The PDK used here is IHP SG13G2 with a modified .lib file: the timing, capacitance and power values were changed, while the .lef, .gds and wire RC files are unchanged. All results below are for the modified .lib, and differ from what the original PDK gives.

## src/rtl/instr_fetch_unit.sv

```systemverilog
// Fetch / instruction-register stage of the multicycle core: holds the PC,
// reads instruction memory, latches and decodes the instruction word.
module instr_fetch_unit #(
  parameter int               ADDR_W   = 10,
  parameter logic [ADDR_W-1:0] RESET_PC = '0,
  parameter logic [5:0]       HALT_OP  = 6'h3F
) (
  input  logic              Clk,
  input  logic              Reset,
  input  logic [2:0]        State,
  output logic [ADDR_W-1:0] Mem_Addr,
  output logic              Mem_Rd,
  input  logic [31:0]       Mem_Data,
  input  logic              Branch_Taken,
  input  logic [ADDR_W-1:0] Branch_Target,
  output logic [31:0]       Instr,
  output logic [5:0]        Opcode,
  output logic [4:0]        Rd,
  output logic [4:0]        Rs1,
  output logic [4:0]        Rs2,
  output logic [31:0]       Imm_SExt,
  output logic [ADDR_W-1:0] Cur_PC,
  output logic [ADDR_W-1:0] Link_PC,
  output logic              Instr_Valid,
  output logic              Halted
);

  typedef enum logic [2:0] {
    RESET_STATE = 3'd0,
    FETCH_INSTR = 3'd1,
    READ_OPS    = 3'd2,
    EXECUTE     = 3'd3,
    WRITEBACK   = 3'd4
  } seq_state_e;

  logic [ADDR_W-1:0] pc_q, pc_d;
  logic [31:0]       instr_q, instr_d;
  logic [ADDR_W-1:0] cur_pc_q, cur_pc_d;
  logic              valid_q, valid_d;
  logic              halted_q, halted_d;

  always_ff @(posedge Clk) begin
    pc_q     <= pc_d;
    instr_q  <= instr_d;
    cur_pc_q <= cur_pc_d;
    valid_q  <= valid_d;
    halted_q <= halted_d;
  end

  always_comb begin
    pc_d     = pc_q;
    instr_d  = instr_q;
    cur_pc_d = cur_pc_q;
    valid_d  = valid_q;
    halted_d = halted_q;
    // Reset overrides any branch or halt requested in the same cycle.
    if (Reset || State == RESET_STATE) begin
      pc_d     = RESET_PC;
      instr_d  = '0;
      cur_pc_d = '0;
      valid_d  = 1'b0;
      halted_d = 1'b0;
    end else begin
      case (State)
        FETCH_INSTR: begin
          if (!halted_q) begin
            instr_d  = Mem_Data;
            cur_pc_d = pc_q;
            pc_d     = pc_q + ADDR_W'(1);
            valid_d  = 1'b1;
          end
        end
        EXECUTE: begin
          if (!halted_q) begin
            if (instr_q[31:26] == HALT_OP) begin
              halted_d = 1'b1;
            end else if (Branch_Taken) begin
              pc_d = Branch_Target;
            end
          end
        end
        WRITEBACK: valid_d = 1'b0;
        default: ;
      endcase
    end
  end

  assign Mem_Addr    = pc_q;
  assign Mem_Rd      = (State == FETCH_INSTR) && !halted_q && !Reset;
  assign Instr       = instr_q;
  assign Opcode      = instr_q[31:26];
  assign Rd          = instr_q[25:21];
  assign Rs1         = instr_q[20:16];
  assign Rs2         = instr_q[15:11];
  assign Imm_SExt    = {{16{instr_q[15]}}, instr_q[15:0]};
  assign Cur_PC      = cur_pc_q;
  assign Link_PC     = cur_pc_q + ADDR_W'(1);
  assign Instr_Valid = valid_q;
  assign Halted      = halted_q;

endmodule

```

## config.mk

```make
export PLATFORM = ihp-sg13g2
export DESIGN_NAME = instr_fetch_unit
export DESIGN_NICKNAME = d
export VERILOG_FILES = /design/src/rtl/instr_fetch_unit.sv
export SDC_FILE = /design/constraint.sdc
export NUM_CORES = 1
export LEC_CHECK = 0
export ABC_AREA = 0
export BUFFER_PORTS_ARGS = -buffer_cell sg13g2_buf_4
export CORE_ASPECT_RATIO = 0.75
export CORE_MARGIN = 25
export CORE_UTILIZATION = 25
export DETAILED_ROUTE_END_ITERATION = 6
export GPL_ROUTABILITY_DRIVEN = 0
export HOLD_SLACK_MARGIN = 0.05
export LIB_FILES = /design/modified/sg13g2_stdcell_typ_1p20V_25C.lib
export SLEW_MARGIN = 20
export SYNTH_ARGS = -nofsm -noshare
export SYNTH_HDL_FRONTEND = slang
export SYNTH_SLANG_ARGS = --single-unit
export TNS_END_PERCENT = 1
```

## constraint.sdc

```tcl
create_clock -name Clk -period 0.8 [get_ports Clk]
set_input_delay 0.08 -clock Clk [delete_from_list [all_inputs] [get_ports Clk]]
set_output_delay 0.08 -clock Clk [all_outputs]
set_load 0.005 [all_outputs]
```

## ihp-sg13g2_excerpts/config.mk

```make
# Some lines of ihp-sg13g2/config.mk
# The design's config.mk overrides what is set with ?=.
export DONT_USE_CELLS += \
sg13g2_lgcp_1 \
sg13g2_sighold \
sg13g2_slgcp_1 \
sg13g2_dfrbp_2
export IO_PLACER_V ?= Metal2
export IO_PLACER_H ?= Metal3
export CORE_MARGIN ?= 17.5
export PLACE_DENSITY ?= 0.65
export MIN_ROUTING_LAYER    ?= Metal2
export MAX_ROUTING_LAYER    ?= Metal5
```

## ihp-sg13g2_excerpts/tech.lef

```lef
# Some lines of ihp-sg13g2/lef/sg13g2_tech.lef
LAYER Metal2
  TYPE ROUTING ;
  DIRECTION VERTICAL ;
  PITCH 0.48 ;
  WIDTH 0.20 ;
END Metal2
LAYER Metal3
  TYPE ROUTING ;
  DIRECTION HORIZONTAL ;
  PITCH 0.42 ;
  WIDTH 0.20 ;
END Metal3
LAYER Metal4
  TYPE ROUTING ;
  DIRECTION VERTICAL ;
  PITCH 0.48 ;
  WIDTH 0.20 ;
END Metal4
LAYER Metal5
  TYPE ROUTING ;
  DIRECTION HORIZONTAL ;
  PITCH 0.42 ;
  WIDTH 0.20 ;
END Metal5
# Some lines of ihp-sg13g2/lef/sg13g2_stdcell.lef
SITE CoreSite
  CLASS CORE ;
  SIZE 0.48 BY 3.78 ;
END CoreSite
```

## ihp-sg13g2_excerpts/setRC.tcl

```tcl
# Some lines of ihp-sg13g2/setRC.tcl
# Resistance in kohm and capacitance in pF, per um of wire. Final timing uses extracted values instead.
set_layer_rc -layer Metal2 -resistance 2.53519E-03 -capacitance 1.69121E-04
set_layer_rc -layer Metal3 -resistance 1.54329E-03 -capacitance 1.82832E-04
set_layer_rc -layer Metal4 -resistance 6.31424E-04 -capacitance 1.66454E-04
set_layer_rc -layer Metal5 -resistance 6.84051E-04 -capacitance 8.57431E-05
set_wire_rc -signal -resistance 2.07259E-03 -capacitance 1.73072E-04
set_wire_rc -clock -resistance 2.48603E-03 -capacitance 1.44812E-04
```

## ihp-sg13g2_excerpts/modified/cells.lib

```liberty
/* modified .lib: these are not the original PDK's values */
/* Excerpt of the modified library that the flow read. It holds, for a selection of cell families,
   the type with the most total area after synthesis of the first run. It also covers part of the
   worst setup path after synthesis of the first run. Some of that path's arcs have their delay
   table, with only the index points near the path's slews and loads. Of an arc's conditions, only
   those that set its delay on the path are kept. The other tables are samples, cut to their first
   index points. Everything else is left out. */
/* /design/modified/sg13g2_stdcell_typ_1p20V_25C.lib (modified) */
library (sg13g2_stdcell_typ_1p20V_25C) {
  delay_model : table_lookup;
  capacitive_load_unit (1,pf);
  leakage_power_unit : "1pW";
  time_unit : "1ns";
  voltage_unit : "1V";
  input_threshold_pct_fall : 50;
  input_threshold_pct_rise : 50;
  nom_voltage : 1.2;
  output_threshold_pct_fall : 50;
  output_threshold_pct_rise : 50;
  slew_lower_threshold_pct_fall : 20;
  slew_lower_threshold_pct_rise : 20;
  slew_upper_threshold_pct_fall : 80;
  slew_upper_threshold_pct_rise : 80;
  power_lut_template (POWER_7x7ds1) {
    variable_1 : input_transition_time;
    variable_2 : total_output_net_capacitance;
  }
  lu_table_template (TIMING_DELAY_7x7ds1) {
    variable_1 : input_net_transition;
    variable_2 : total_output_net_capacitance;
  }
  power_lut_template (passive_POWER_7x1ds1) {
    variable_1 : input_transition_time;
  }
  cell (sg13g2_a21o_1) {
    area : 12.7008;
    pin (X) {
      direction : "output";
      function : "((A1*A2)+B1)";
      max_capacitance : 0.3;
      timing () {
        related_pin : "A2";
        timing_sense : positive_unate;
        timing_type : combinational;
        when : "!B1";
        cell_fall (TIMING_DELAY_7x7ds1) {
          index_1 ("0.0186, 0.0966");
          index_2 ("0.001, 0.0234");
          values ( \
            "0.0824535, 0.135327", \
            "0.108079, 0.161492" \
          );
        }
      }
    }
    pin (A1) {
      direction : "input";
      capacitance : 0.0025817;
    }
    pin (A2) {
      direction : "input";
      capacitance : 0.00266697;
    }
    pin (B1) {
      direction : "input";
      capacitance : 0.00250005;
    }
  }
  cell (sg13g2_a21oi_1) {
    area : 9.072;
    cell_leakage_power : 125.925;
    pin (Y) {
      direction : "output";
      function : "!((A1*A2)+B1)";
      max_capacitance : 0.3;
      internal_power () {
        related_pin : "B1";
        rise_power (POWER_7x7ds1) {
          index_1 ("0.0186, 0.0966");
          index_2 ("0.001, 0.0234, 0.039");
          values ( \
            "0.00174178, 0.0020893, 0.00205724", \
            "0.00169561, 0.00189601, 0.00193331" \
          );
        }
      }
    }
    pin (A1) {
      direction : "input";
      capacitance : 0.00286322;
    }
    pin (A2) {
      direction : "input";
      capacitance : 0.00289702;
    }
    pin (B1) {
      direction : "input";
      capacitance : 0.00273438;
    }
  }
  cell (sg13g2_a21oi_2) {
    area : 14.5152;
    pin (Y) {
      direction : "output";
      function : "!((A1*A2)+B1)";
      max_capacitance : 0.6;
      timing () {
        related_pin : "A2";
        timing_sense : negative_unate;
        timing_type : combinational;
        cell_rise (TIMING_DELAY_7x7ds1) {
          index_1 ("0.0186, 0.0966, 0.174");
          index_2 ("0.001, 0.0468");
          values ( \
            "0.0418162, 0.152293", \
            "0.0644099, 0.179462", \
            "0.0775188, 0.202287" \
          );
        }
      }
    }
    pin (A1) {
      direction : "input";
      capacitance : 0.00552239;
    }
    pin (A2) {
      direction : "input";
      capacitance : 0.00577627;
    }
    pin (B1) {
      direction : "input";
      capacitance : 0.0053581;
    }
  }
  cell (sg13g2_and2_1) {
    area : 9.072;
    cell_leakage_power : 93.5748;
    pin (X) {
      direction : "output";
      function : "(A*B)";
      max_capacitance : 0.3;
      timing () {
        related_pin : "A";
        timing_sense : positive_unate;
        timing_type : combinational;
        cell_rise (TIMING_DELAY_7x7ds1) {
          index_1 ("0.0186, 0.0966");
          index_2 ("0.001, 0.0234");
          values ( \
            "0.0397785, 0.0810492", \
            "0.0590923, 0.100947" \
          );
        }
      }
    }
    pin (A) {
      direction : "input";
      capacitance : 0.0022883;
    }
    pin (B) {
      direction : "input";
      capacitance : 0.00228251;
    }
  }
  cell (sg13g2_buf_1) {
    area : 7.2576;
    cell_leakage_power : 87.1504;
    pin (X) {
      direction : "output";
      function : "A";
      max_capacitance : 0.3;
      timing () {
        related_pin : "A";
        timing_sense : positive_unate;
        timing_type : combinational;
        cell_rise (TIMING_DELAY_7x7ds1) {
          index_1 ("0.0186, 0.0966, 0.174");
          index_2 ("0.001, 0.0234");
          values ( \
            "0.0457248, 0.10609", \
            "0.0763364, 0.13729", \
            "0.095485, 0.157117" \
          );
        }
      }
    }
    pin (A) {
      direction : "input";
      capacitance : 0.00183335;
    }
  }
  cell (sg13g2_dfrbpq_1) {
    area : 48.9888;
    cell_leakage_power : 510.516;
    pin (Q) {
      direction : "output";
      function : "IQ";
      max_capacitance : 0.3;
      timing () {
        related_pin : "CLK";
        timing_sense : non_unate;
        timing_type : rising_edge;
        cell_rise (TIMING_DELAY_7x7ds1) {
          index_1 ("0.0186, 0.0966");
          index_2 ("0.0234, 0.039");
          values ( \
            "0.210478, 0.251628", \
            "0.246717, 0.287977" \
          );
        }
      }
    }
    pin (CLK) {
      direction : "input";
      capacitance : 0.00252041;
      internal_power () {
        rise_power (passive_POWER_7x1ds1) {
          index_1 ("0.0186, 0.0966, 0.174");
          values ( \
            "0.0115991, 0.0111935, 0.0112212" \
          );
        }
      }
    }
    pin (D) {
      direction : "input";
      capacitance : 0.00129185;
    }
    pin (RESET_B) {
      direction : "input";
      capacitance : 0.00462886;
    }
    ff (IQ,IQN) {
      clear : "RESET_B'";
      clocked_on : "CLK";
      next_state : "D";
    }
  }
  cell (sg13g2_inv_1) {
    area : 5.4432;
    cell_leakage_power : 43.4722;
    pin (Y) {
      direction : "output";
      function : "!(A)";
      max_capacitance : 0.3;
      timing () {
        related_pin : "A";
        timing_sense : negative_unate;
        timing_type : combinational;
        cell_rise (TIMING_DELAY_7x7ds1) {
          index_1 ("0.0186, 0.0966, 0.174");
          index_2 ("0.001, 0.0234, 0.039");
          values ( \
            "0.0193308, 0.0798031, 0.120449", \
            "0.0374434, 0.119736, 0.162001", \
            "0.0464917, 0.151368, 0.198563" \
          );
        }
      }
    }
    pin (A) {
      direction : "input";
      capacitance : 0.00217926;
    }
  }
  cell (sg13g2_mux2_1) {
    area : 18.144;
    cell_leakage_power : 187.218;
    pin (X) {
      direction : "output";
      function : "(!S*A0)+(S*A1)";
      max_capacitance : 0.3;
      timing () {
        related_pin : "A0";
        timing_sense : positive_unate;
        timing_type : combinational;
        cell_rise (TIMING_DELAY_7x7ds1) {
          index_1 ("0.0186, 0.0966");
          index_2 ("0.001, 0.0234");
          values ( \
            "0.0513233, 0.0972002", \
            "0.0743939, 0.120487" \
          );
        }
      }
    }
    pin (A0) {
      direction : "input";
      capacitance : 0.00255811;
    }
    pin (A1) {
      direction : "input";
      capacitance : 0.00265384;
    }
    pin (S) {
      direction : "input";
      capacitance : 0.00464629;
    }
  }
  cell (sg13g2_nand2_1) {
    area : 7.2576;
    cell_leakage_power : 56.0595;
    pin (Y) {
      direction : "output";
      function : "!(A*B)";
      max_capacitance : 0.3;
      internal_power () {
        related_pin : "B";
        rise_power (POWER_7x7ds1) {
          index_1 ("0.0186, 0.0966");
          index_2 ("0.001, 0.0234, 0.039");
          values ( \
            "0.00151534, 0.00162995, 0.00161078", \
            "0.00139683, 0.0015242, 0.00152824" \
          );
        }
      }
    }
    pin (A) {
      direction : "input";
      capacitance : 0.00294365;
    }
    pin (B) {
      direction : "input";
      capacitance : 0.00303768;
    }
  }
  cell (sg13g2_nand3b_1) {
    area : 12.7008;
    pin (Y) {
      direction : "output";
      function : "!(!A_N*B*C)";
      max_capacitance : 0.3;
      timing () {
        related_pin : "C";
        timing_sense : negative_unate;
        timing_type : combinational;
        cell_fall (TIMING_DELAY_7x7ds1) {
          index_1 ("0.0186, 0.0966");
          index_2 ("0.001, 0.0234");
          values ( \
            "0.057223, 0.186495", \
            "0.0809606, 0.215603" \
          );
        }
      }
    }
    pin (A_N) {
      direction : "input";
      capacitance : 0.00226701;
    }
    pin (B) {
      direction : "input";
      capacitance : 0.00303255;
    }
    pin (C) {
      direction : "input";
      capacitance : 0.00304964;
    }
  }
  cell (sg13g2_nand4_1) {
    area : 10.8864;
    pin (Y) {
      direction : "output";
      function : "!(A*B*C*D)";
      max_capacitance : 0.3;
      timing () {
        related_pin : "B";
        timing_sense : negative_unate;
        timing_type : combinational;
        cell_fall (TIMING_DELAY_7x7ds1) {
          index_1 ("0.0186, 0.0966, 0.174, 0.3294");
          index_2 ("0.001, 0.0234");
          values ( \
            "0.067662, 0.236738", \
            "0.0922493, 0.267164", \
            "0.109759, 0.296015", \
            "0.13506, 0.348487" \
          );
        }
      }
    }
    pin (A) {
      direction : "input";
      capacitance : 0.00292845;
    }
    pin (B) {
      direction : "input";
      capacitance : 0.00307055;
    }
    pin (C) {
      direction : "input";
      capacitance : 0.00308965;
    }
    pin (D) {
      direction : "input";
      capacitance : 0.00305933;
    }
  }
  cell (sg13g2_nor2_1) {
    area : 7.2576;
    cell_leakage_power : 67.168;
    pin (Y) {
      direction : "output";
      function : "!(A+B)";
      max_capacitance : 0.3;
    }
    pin (A) {
      direction : "input";
      capacitance : 0.00249336;
    }
    pin (B) {
      direction : "input";
      capacitance : 0.00239363;
    }
  }
  cell (sg13g2_nor3_2) {
    area : 16.3296;
    pin (Y) {
      direction : "output";
      function : "!(A+B+C)";
      max_capacitance : 0.6;
      timing () {
        related_pin : "A";
        timing_sense : negative_unate;
        timing_type : combinational;
        cell_rise (TIMING_DELAY_7x7ds1) {
          index_1 ("0.174, 0.3294, 0.6408");
          index_2 ("0.001, 0.0468");
          values ( \
            "0.111971, 0.33008", \
            "0.131104, 0.370059", \
            "0.152108, 0.436735" \
          );
        }
      }
    }
    pin (A) {
      direction : "input";
      capacitance : 0.00472295;
    }
    pin (B) {
      direction : "input";
      capacitance : 0.00471648;
    }
    pin (C) {
      direction : "input";
      capacitance : 0.00456892;
    }
  }
  cell (sg13g2_o21ai_1) {
    area : 9.072;
    cell_leakage_power : 141.837;
    pin (Y) {
      direction : "output";
      function : "!((A1+A2)*B1)";
      max_capacitance : 0.3;
      timing () {
        related_pin : "A1";
        timing_sense : negative_unate;
        timing_type : combinational;
        cell_rise (TIMING_DELAY_7x7ds1) {
          index_1 ("0.0186, 0.0966, 0.174");
          index_2 ("0.001, 0.0234, 0.039");
          values ( \
            "0.070852, 0.237045, 0.350843", \
            "0.101069, 0.271394, 0.385492", \
            "0.120717, 0.300791, 0.415307" \
          );
        }
      }
    }
    pin (A1) {
      direction : "input";
      capacitance : 0.00300068;
    }
    pin (A2) {
      direction : "input";
      capacitance : 0.00297313;
    }
    pin (B1) {
      direction : "input";
      capacitance : 0.00285657;
    }
  }
  cell (sg13g2_tiehi) {
    area : 7.2576;
    cell_leakage_power : 52.8402;
    pin (L_HI) {
      direction : "output";
      function : "1";
    }
  }
  cell (sg13g2_xnor2_1) {
    area : 14.5152;
    cell_leakage_power : 148.023;
    pin (Y) {
      direction : "output";
      function : "!(A^B)";
      max_capacitance : 0.3;
      timing () {
        related_pin : "A";
        timing_sense : non_unate;
        timing_type : combinational;
        cell_rise (TIMING_DELAY_7x7ds1) {
          index_1 ("0.0186, 0.0966");
          index_2 ("0.001, 0.0234, 0.039");
          values ( \
            "0.0533082, 0.182687, 0.27082", \
            "0.080299, 0.214211, 0.302701" \
          );
        }
      }
    }
    pin (A) {
      direction : "input";
      capacitance : 0.00393525;
    }
    pin (B) {
      direction : "input";
      capacitance : 0.00356182;
    }
  }
}
```

# results with the modified .lib
Yosys cells after proc, flatten, opt, wreduce, memory -nomap -nowiden
Index checks and enable logic that the tools add are counted.
- add/subtract/negate cells: 2
- eq/ne operators: 8
- mux-type cells: 9
- bitwise operators: 1
- reductions and logical operators: 11
- operators by type and width (cell ; number):
    two-way mux 10 bit ; 4
    adder 10 x 1 -> 10 bit (second input constant) ; 2
    case mux 10 bit (2 select lines) ; 1
    inequality test 2 bit (second input constant) ; 4
    equality test 6 bit (second input constant) ; 1
    AND reduction 5 bit ; 1
    AND reduction 2 bit ; 2
    nonzero test 2 bit ; 2
    equality test 3 x 1 -> 1 bit (second input constant) ; 1
    equality test 3 x 2 -> 1 bit (second input constant) ; 1
    equality test 3 bit (second input constant) ; 1
    zero test 3 bit ; 1
    two-way mux 1 bit ; 3
    logical AND 1 bit ; 2
    zero test 1 bit ; 2
    case mux 1 bit (2 select lines) ; 1
    logical OR 1 bit ; 1
    inverter 1 bit ; 1
- flip-flop bits (word level): 54
- bits of input ports: 48
- output and inout bits: 118
- logic and storage cells: 36

Logic depth before layout (Yosys ltp)
Gate-level depths: netlist of the first run.
- depth in word-level cells: 4
- depth in mapped cells: 7
- mapped depth without buffers: 5

Worst setup path before layout of the first run
Ideal clock, no wire load.
- path kind: register to register
- start: register pc_q[1] (netlist: Mem_Addr[1])
- end: register pc_q[9] (netlist: Mem_Addr[9])
- library setup time: 0.115 ns
- arrival time: 0.781 ns
- data required time: 0.685 ns
- setup slack: -0.096 ns
- cell stages (with the launch flop): 6
- path buffers: 0
- clock period less this slack: 0.896 ns
- cell sequence: dfrbpq_1 nand4_1 nor3_2 nand3b_1 a21o_1 a21oi_2
- longest elaborated chain between the ends: 3
- ends and longest elaborated chain (item ; line ; text):
    start, declared ; 36 ; logic [ADDR_W-1:0] pc_q, pc_d;
    start signal, assigned ; 43 ; pc_q <= pc_d;
    adder 10 x 1 -> 10 bit ; 69 ; pc_d = pc_q + ADDR_W'(1);
    two-way mux 10 bit ; 66 ; if (!halted_q) begin
    case mux 10 bit (2 select lines) ; 64 ; case (State)
Every way passes these cells. The select of a mux whose other input is x is not followed.
A chain may end at the register's enable or synchronous reset.

Final worst setup path of the first run
- start: register cur_pc_q[3] (netlist: Cur_PC[3])
- end: output Link_PC[7]
- longest elaborated chain between the ends: 1
- ends and longest elaborated chain (item ; line ; text):
    start, declared ; 38 ; logic [ADDR_W-1:0] cur_pc_q, cur_pc_d;
    start signal, assigned ; 45 ; cur_pc_q <= cur_pc_d;
    adder 10 x 1 -> 10 bit ; 97 ; assign Link_PC = cur_pc_q + ADDR_W'(1);
    end, declared ; 23 ; output logic [ADDR_W-1:0] Link_PC,
Every way passes these cells.

The excerpt's cells in the synthesized netlist of the first run
- instances and area (cell ; number ; total area (um^2)):
    dfrbpq_1 ; 54 ; 2645.4
    nand2_1 ; 96 ; 696.7
    a21oi_1 ; 53 ; 480.8
    buf_1 ; 65 ; 471.7
    nor2_1 ; 19 ; 137.9
    o21ai_1 ; 11 ; 99.8
    xnor2_1 ; 6 ; 87.1
    a21o_1 ; 5 ; 63.5
    mux2_1 ; 3 ; 54.4
    and2_1 ; 5 ; 45.4
    nand4_1 ; 4 ; 43.5
    nand3b_1 ; 3 ; 38.1
    inv_1 ; 6 ; 32.7
    nor3_2 ; 2 ; 32.7
    a21oi_2 ; 2 ; 29.0
    tiehi ; 1 ; 7.3
    other types (11) ; 29 ; 315.6
    total ; 364 ; 5281.6

Slew, load and delay along the worst setup path after synthesis of the first run
Ideal clock, no wire load.
- path kind: register to register
- clock arrival at the launching flip-flop: 0.0000 ns
- arc by arc (cell ; arc ; transitions ; input transition (ns) ; load (pF) ; arc delay (ns)):
    dfrbpq_1 ; CLK->Q ; rise->rise ; 0.0000 ; 0.0243 ; 0.2043
    nand4_1 ; B->Y ; rise->fall ; 0.1015 ; 0.0149 ; 0.2026
    nor3_2 ; A->Y ; fall->rise ; 0.1906 ; 0.0056 ; 0.1363
    nand3b_1 ; C->Y ; rise->fall ; 0.0858 ; 0.0026 ; 0.0874
    a21o_1 ; A2->X ; fall->fall ; 0.0522 ; 0.0057 ; 0.1046
    a21oi_2 ; A2->Y ; fall->rise ; 0.0291 ; 0.0013 ; 0.0456
- arrival time: 0.7807 ns
- data required time: 0.6851 ns
- setup slack: -0.0956 ns

# results with the modified .lib
==> results of run 1 <==
[area by class of cell]
| cell class | instances | share of cell area [%] |
|---|---|---|
| inverters | 6 | 0.378 |
| repair buffers | 253 | 37.1 |
| clock buffers | 16 | 3.21 |
| tie cells | 54 | 4.53 |
| flip-flops and latches | 54 | 30.8 |
| multi-input cells | 231 | 24.0 |
[per-stage QoR]
stage / setup TNS [ns] / hold WS, ns
finish: -1.92 / 0.0651
global route: -3.80 / 0.0509
CTS: -2.07 / 0.0511
detailed placement: -1.86 / 0.220
global placement: -1.44 / 0.214
floorplan: -0.492 / 0.137
[how the worst max path moves through the flow]
stage                                    end  slack, ns
floorplan           Mem_Addr[9]$_SDFFE_PP0P_      -0.06
global placement    Mem_Addr[6]$_SDFFE_PP0P_      -0.12
detailed placement  Mem_Addr[5]$_SDFFE_PP0P_      -0.14
CTS                               Link_PC[9]      -0.18
global route                      Link_PC[7]      -0.30
finish                            Link_PC[7]      -0.21
[what timing repair did]
action,CTS,global route
setup buffers,1,5
setup endpoints to repair,32,69
pin swaps,6,7
gates resized for setup,9,23
hold buffers,0,0
[routing by layer]
metal	vias up	wire length [µm]	global-route usage, %
Metal2	1400	8060	12.2
Metal5	-	0	0
Metal1	1620	-	-
Metal4	0	38	0
Metal3	20	8170	10.1
[registers in the layout, indices dropped and copies added, names as in the netlist]
signal,cells
Halted,1
Mem_Addr,10
Cur_PC,10
Instr,32
Instr_Valid,1
[cells in the final DEF (no fill, tap or decap), types with 5 or more instances in the layout]
master	netlist	final
sg13g2_buf_4	0	173
sg13g2_nand2_1	96	95
sg13g2_tiehi	1	54
sg13g2_buf_1	65	53
sg13g2_a21oi_1	53	52
sg13g2_dfrbpq_1	54	46
sg13g2_buf_2	6	29
sg13g2_nor2_1	19	15
sg13g2_buf_8	1	14
sg13g2_o21ai_1	11	11
sg13g2_dfrbpq_2	0	8
sg13g2_xnor2_1	6	6
sg13g2_inv_1	6	6
sg13g2_nand2b_1	5	5
[logic make-up after synthesis]
| logic type | count (synthesis) | share of synthesized area, % |
|---|---|---|
| flops | 54 | 50.1 |
| other cells | 1 | 0.137 |
| compound gates | 76 | 13.8 |
| simple gates | 143 | 21.4 |
| xor+xnor | 9 | 2.47 |
| mux | 3 | 1.03 |
| buf+inv | 78 | 11.0 |
[where the power goes]
part | internal [W] | switching, W | total, W
clock | 0.000712 | 0.000627 | 0.00134
combinational | 0.000252 | 0.000243 | 0.000495
sequential | 0.00392 | 0.0000256 | 0.00394
total | 0.00488 | 0.000896 | 0.00578
[worst reg2reg max path, stage by stage (launching register included)]
cell	delay [ns]
sg13g2_dfrbpq_2	0.18
sg13g2_nand4_1	0.12
sg13g2_o21ai_1	0.15
sg13g2_buf_1	0.09
sg13g2_a21oi_2	0.07
sg13g2_buf_2	0.09
sg13g2_o21ai_1	0.04
sg13g2_a221oi_1	0.07
==> results.md, run 1 <==
GRT:
- The number of antenna violations at the first check in global routing is 0.
- Entering global routing, the biggest net connects 9 pins.
- The via count of the first global-routing pass came to 3238.
- The first global-routing pass estimated 23800 µm of wire.
- Summed over all layers, the global routing overflow is 0.
- The overall routing resource usage is 5.54%.

Setup path:
- The end of the worst register-to-register path is Mem_Addr[0]$_SDFFE_PP0P_.
- The maximum cell stage delay along the critical path is about 0.17 ns.
- The register-to-register path setup slack is -0.14 ns.
- The arrival time at the worst endpoint is 0.93 ns.
- The critical path goes through nand4_1 > nor2_2 > nand3_1 > xnor2_1 > buf_4.
- The critical path in this run is classified as reg -> out.
- The critical path starts at Cur_PC[3]$_SDFFE_PP0P_.
- The worst setup path is launched from a register.
- The maximum fanout along the worst path is 3.
- The slowest stage of the critical path is the sg13g2_dfrbpq_1 cell.
- The critical path's top delay family is simple AND/OR/NAND/NOR gates.
- The startpoint identified for the worst register-to-register timing path is Instr[28]$_SDFFE_PP0P_.
- The required time of the worst setup path is slightly above 0.7 ns.
- The number of logic stages on the critical path including buffering is 5.
- The number of buffers and inverters on the critical path is 1.
- Measured in cells, the most critical reg-to-reg path has a length of 7.
- STA classifies the critical path endpoint as an output port.

CTS:
- TritonCTS built the clock tree.
- The H-tree generated during clock tree synthesis spans 3 levels.
- Clock tree synthesis found a total of between 50 and 60 sinks.
- In this run the clock root is driven by a sg13g2_buf_8.
- Clock-pin slew was measured on the worst setup and hold paths at 0.03 ns.
- In this run, CTS created clock tree buffers numbering 9.
- At the later pin of the worst-skew pair, clock insertion delay measures 0.15 ns.
- The buffer levels on the longest clock path is 2.

Outcome:
- The final reports fail on setup timing.
- The flow ran to the end, but the final reports show violations.

Detailed routing:
- The routed layout has 3040 vias.
- The number of iterations in the first detailed-routing pass is 4.
- Summed over all layers, the routed wires come to 16300 µm.
- In this run the remaining antenna-violating nets after routing total 0.
- The detailed-route wire length per cell is 26.5 µm.
- The starting DRC count in detailed routing is 100.
- The DRC violation count after routing is 0.
- In the routed layout, each cell is associated on average with a via count of between 4 and 5.

Floorplan:
- The die covers 38300 µm².
- The top-level I/O count is approximately 170.
- Once the floorplan was initialized, standard cells occupied 26.1% of the core.
- The floorplan core area is 20200 µm².
- The floorplan has 32 rows.
- The vertical die dimension is 176 µm.
- The width of the chip is roughly 220 µm.
- For this floorplan the total number of well-tap instances is 0.

Synthesis:
- Summed over its instances, the top area cell type makes up 50.1% of the synthesized netlist area.
- The number of register bits inferred by synthesis is 54.
- The number of library cell types mapped by synthesis is 27.
- The share of synthesized area occupied by flip-flops and latches is 50.1%.
- The cell count after synthesis is 364.
- The post-synthesis instance area is 5280 µm².
- Counting instances in the post-synthesis netlist gives the leading cell types as sg13g2_nand2_1, sg13g2_buf_1, sg13g2_dfrbpq_1.
- Yosys attributes the largest share of cell area to sg13g2_dfrbpq_1, sg13g2_nand2_1, sg13g2_a21oi_1, sg13g2_buf_1, sg13g2_nor2_1.
- The Yosys warning count is 1.
- The cell taking the most area after synthesis is sg13g2_dfrbpq_1.
- Averaged over all synthesized cells, the footprint is about 15 µm².
- In the post-synthesis netlist, the cell with the most instances is sg13g2_nand2_1.
- In the synthesized netlist the dominant register cell turns out to be sg13g2_dfrbpq_1.

Cells and area:
- Registers take 2660 µm².
- After routing the design area is a little under 9000 µm².
- The number of nets in the layout is 657.
- The fill cell instance count of the final layout is 1273.
- The fraction of layout instances using a drive strength above 1 is 38.6%.
- The final core utilization is approximately 43%.
- The number of standard cells in the layout, taps in and fillers out is 614.
- The multi-input combinational cell area is slightly above 2000 µm².
- Compared with the post-synthesis result, the final layout area differs by 63.7%.
- The repair_antennas step left the layout with diodes totalling 0.

Worst hold path:
- In this run the most critical hold path is launched from Reset.
- Along the worst hold path, the cell count comes to 2.
- The kind of path behind the tightest hold check is in -> reg.
- The worst hold path terminates at Instr_Valid$_SDFFE_PP0P_.

STA:
- The number of max-slew violations in the final report is 0.
- For the pin with the worst max-slew slack, the measured transition is 0.174 ns.
- The maximum clock frequency is 0.993 GHz.
- The max-fanout violation count is 0.
- Dividing the final minimum period by the clock period gives 126%.
- Setup violations remaining at the end of the flow were counted as 16.
- The worst clock skew is 0.00441 ns.
- Setup repair after global routing could not meet its margin everywhere.
- The worst-case setup margin in the final layout is -0.207 ns.
- Subtracting the final worst setup slack from the clock period gives 1.01 ns.
- The number of hold violations in the final report is 0.
- The max-slew headroom at the worst pin is between 90% and 100%.

Power and ir drop:
- The leakage power total is just over 700 nW.
- Power comes to 0.00578 W.
- The cell area power density is approximately 670 nW/µm².
- The largest voltage drop on the vdd net is 11500 µV.

Placed design:
- The half-perimeter wire length of the detailed placement result is 13700 µm.
- Input and output buffers added on the ports amount to 165.
- The pre-CTS setup slack is -0.137 ns.
- Summing all placed instances gives a cell area of around 8200 µm².
- The number of placed instances, taps included is 592.

Run:
- The total of max-cap violations is 0.
No activity file was read; power rests on OpenSTA's default activity.
==> run 2: changes to the inputs <==
--- a/config.mk
+++ b/config.mk
@@ -8,8 +8,9 @@
 export ABC_AREA = 0
 export BUFFER_PORTS_ARGS = -buffer_cell sg13g2_buf_4
 export CORE_ASPECT_RATIO = 0.75
-export CORE_MARGIN = 25
+export CORE_MARGIN = 20
 export CORE_UTILIZATION = 25
+export CTS_BUF_LIST = sg13g2_buf_4
 export DETAILED_ROUTE_END_ITERATION = 6
 export GPL_ROUTABILITY_DRIVEN = 0
 export HOLD_SLACK_MARGIN = 0.05
==> constraint.sdc (replaced) <==
create_clock -name Clk -period 1.2 [get_ports Clk]
set_input_delay 0.12 -clock Clk [delete_from_list [all_inputs] [get_ports Clk]]
set_output_delay 0.12 -clock Clk [all_outputs]
set_load 0.005 [all_outputs]
# results with the modified .lib
==> results.md, run 2 (synthesis results as in run 1) <==
Power and ir drop:
- The cell area power density came to 424 nW/µm² (-37%).
- The leakage power total is 724 nW (+2.5%).
- The largest voltage drop on the vdd net is 4560 µV (-60%).

Setup path:
- Walking the worst path, the cells encountered are nand4_1 > buf_2 > nor2_2 > nand3_1 > xnor2_1 > buf_4.
- The worst setup path is captured at an output port.
- The startpoint of the worst-slack reg-to-reg timing path is Instr[28]$_SDFFE_PP0P_.
- The critical path's top delay family is simple AND/OR/NAND/NOR gates.
- The maximum fanout along the worst path is 4 (+1).
- The required time of the worst setup path is 1.08 ns (+0.36 ns).
- The category of the worst setup path launch point is a register.
- The register-to-register path setup slack is 0.11 ns (+0.25 ns).
- The critical setup path kind is reg -> out.
- The maximum cell stage delay along the critical path is 0.20 ns (+0.03 ns).
- The first element of the critical path is Cur_PC[3]$_SDFFE_PP0P_.
- The arrival time at the worst endpoint is 0.97 ns (+0.04 ns).
- The number of buffer and inverter stages on the critical path is 2 (+1).
- The slowest stage of the critical path is the sg13g2_dfrbpq_2 cell.
- The cell depth of the worst flop-to-flop path is 6 (-1).
- The worst register-to-register path ends at Mem_Addr[5]$_SDFFE_PP0P_.

Detailed routing:
- The detailed-route wire length per cell was 25.8 µm (-2.4%).
- The remaining antenna violation count after routing was 0 (unchanged).
- The Metal2 wire length was 7210 µm (-10%).
- The mean number of vias per cell came to 4.94 (-0.18%).
- The wire length reported by the detailed router came to 15200 µm (-6.6%).
- The DRC violation count after routing is 0 (unchanged).
- The via count of the routed design came to 2906 (-4.4%).
- The starting DRC count in detailed routing is 72 (-28%).
- The number of iterations in the first detailed-routing pass came to 4 (unchanged).
- The Metal3 routed wirelength is 7940 µm (-2.8%).
- The amount of wire on Metal4 after detailed routing was 36 µm (-5.3%).

CTS:
- The clock latency on the worst-skew pair is 0.20 ns (+0.05 ns).
- The clock sink total was 54 (unchanged).
- The CTS H-tree depth came to 3 (unchanged).
- The clock tree from TritonCTS is done.
- The buffer levels on the longest clock path was 2 (unchanged).
- The number of CTS-inserted buffers is 9 (unchanged).
- The root buffer cell chosen for the clock tree is sg13g2_buf_4.
- The clock-pin slew of the registers on the worst-case setup and hold paths was 0.04 ns (about the same).

Floorplan:
- The starting utilization of the core area came to 26.1% (-0.075 points).
- The area of the die is 34500 µm² (-10%).
- The row count is 32 (unchanged).
- The tap cell count is 0 (unchanged).
- The top-level I/O count is 166 (unchanged).
- The floorplan core area is 20300 µm² (+0.29%).
- The width of the chip is 208 µm (-4.6%).
- The vertical die dimension is 166 µm (-5.7%).

Worst hold path:
- For hold timing, the worst endpoint is Instr[14]$_SDFFE_PP0P_.
- In this run the most critical hold path is launched from Mem_Data[14].
- The min-delay analysis places its worst path in the category in -> reg.
- The number of cells on the worst hold path is 3 (+1).

STA:
- The sum of negative setup slack is 0 ns (+1.92 ns).
- The number of max-slew violations in the final report was 0 (unchanged).
- The max-slew headroom at the worst pin came to 89.2% (-3.9 points).
- Setup repair after global routing could not meet its margin everywhere.
- The max-fanout violation count was 0 (unchanged).
- The total of endpoints with negative setup slack in the final report is 0 (-16).
- The number of hold violations in the final report is 0 (unchanged).
- The slew at the pin closest to its max-slew limit was 0.271 ns (+0.0970 ns).
- The maximum clock frequency is 0.916 GHz.
- Counting I/O delays and the setup requirement, the final critical path takes 1.09 ns.
- The worst clock skew is 0.00368 ns (-0.000726 ns).
- In the finished design, the share of the clock period the worst path needs comes to just over 90%.

Cells and area:
- Leaving out fill and tap cells, the most frequent cells in the layout are sg13g2_buf_4, sg13g2_nand2_1, sg13g2_tiehi.
- The number of standard cells in the layout, taps in and fillers out is 588 (-4.2%).
- The area growth from synthesis to layout is 58.5%.
- The fraction of layout instances using a drive strength above 1 is 33.0% (-5.6 points).
- The final core utilization is 41.3% (-1.5 points).
- The number of nets in the layout is 636 (-3.2%).
- The number of antenna diodes was 0 (unchanged).
- The most common cell after layout, fill and taps aside is sg13g2_buf_4.
- The flip-flop count of the largest register after layout is 32 (unchanged).

GRT:
- The maximum number of pins on one net before global-route repair is 9 (unchanged).
- The overall routing resource usage is 5.72% (+0.18 points).
- The number of antenna violations at the first check in global routing is 0 (unchanged).
- The aggregate global routing overflow is 0 (unchanged).
- The via count of the first global-routing pass was 3048 (-5.9%).
- The global-route wire length before repair is 22200 µm (-6.8%).

Placed design:
- The count of buffers inserted at the top-level ports is 165 (unchanged).
- The half-perimeter wire length of the detailed placement result is 12800 µm (-7.0%).
- The number of placed instances, taps included was 554 (-6.4%).

Run:
- The total of max-cap violations is 0 (unchanged).

Outcome:
- The run finished with clean final reports.
-- run 2: cell count changes in the layout (fill, tap and decap cells not counted), moves of 3 or more --
cell / change
sg13g2_buf_1: -15
sg13g2_buf_4: +3
sg13g2_buf_8: -14
sg13g2_buf_2: -21
sg13g2_dlygate4sd3_1: +21
sg13g2_dfrbpq_2: -5
sg13g2_dfrbpq_1: +5
sg13g2_nor2_2: -3
sg13g2_nor2_1: +3
-- run 2: worst max-delay path by stage --
stage	slack, ns	end	cells after the start
after global placement	0.1	Mem_Addr[8]$_SDFFE_PP0P_	6
after CTS	0.04	Link_PC[7]	6
after floorplan	0.30	Mem_Addr[9]$_SDFFE_PP0P_	5
final	0.11	Link_PC[7]	6
after detailed placement	0.07	Mem_Addr[5]$_SDFFE_PP0P_	6
after global routing	-0.02	Mem_Addr[8]$_SDFFE_PP0P_	6
-- run 2: metrics by stage --
stage	setup slack [ns]	cell area [µm²]	total power, W	hold WS, ns
5_1_grt	-0.0155	8370	0.00368	0.0500
3_3_place_gp	0.0980	7840	0.00294	0.257
6_report	0.109	8370	0.00355	0.0677
3_5_place_dp	0.0683	7840	0.00294	0.259
2_1_floorplan	0.304	5670	0.00276	0.177
4_1_cts	0.0418	8310	0.00359	0.0508
-- run 2: timing repair --
action / CTS / global route
setup endpoints to repair: 3 / 7
resized for setup: 1 / 6
pin swaps: 1 / 2
hold endpoints to repair: 18 / 3
setup buffers: 2 / 0
hold buffers: 18 / 3
-- run 2: layout make-up --
class	count	area [µm²]
clock buffers	11	160
inverters	6	32.7
multi-input cells	231	2050
fillers	1268	11900
flip-flops and latches	54	2650
repair buffers	232	3090
tie cells	54	392
-- run 2: power breakdown --
| group | total (W) | internal (W) | switching, W |
|---|---|---|---|
| Sequential | 0.00262 | 0.00260 | 0.0000191 |
| Clock | 0.000605 | 0.000242 | 0.000362 |
| Combinational | 0.000326 | 0.000171 | 0.000155 |
| Total | 0.00355 | 0.00301 | 0.000536 |
-- run 2: per-layer routing --
layer   part of all wire, %  GRT usage [%]  up-vias
Metal1                    -              -     1583
Metal2                   47           12.2     1299
Metal3                   52           10.8       20
Metal4                 0.24              0        4
Metal5                0.046              0        -
-- run 2: worst register-to-register path: stages, from the launching register on --
cell	delay (ns)
sg13g2_dfrbpq_1	0.20
sg13g2_nand4_1	0.17
sg13g2_o21ai_1	0.21
sg13g2_a21o_2	0.16
sg13g2_buf_2	0.09
sg13g2_o21ai_1	0.07
sg13g2_a21oi_1	0.06
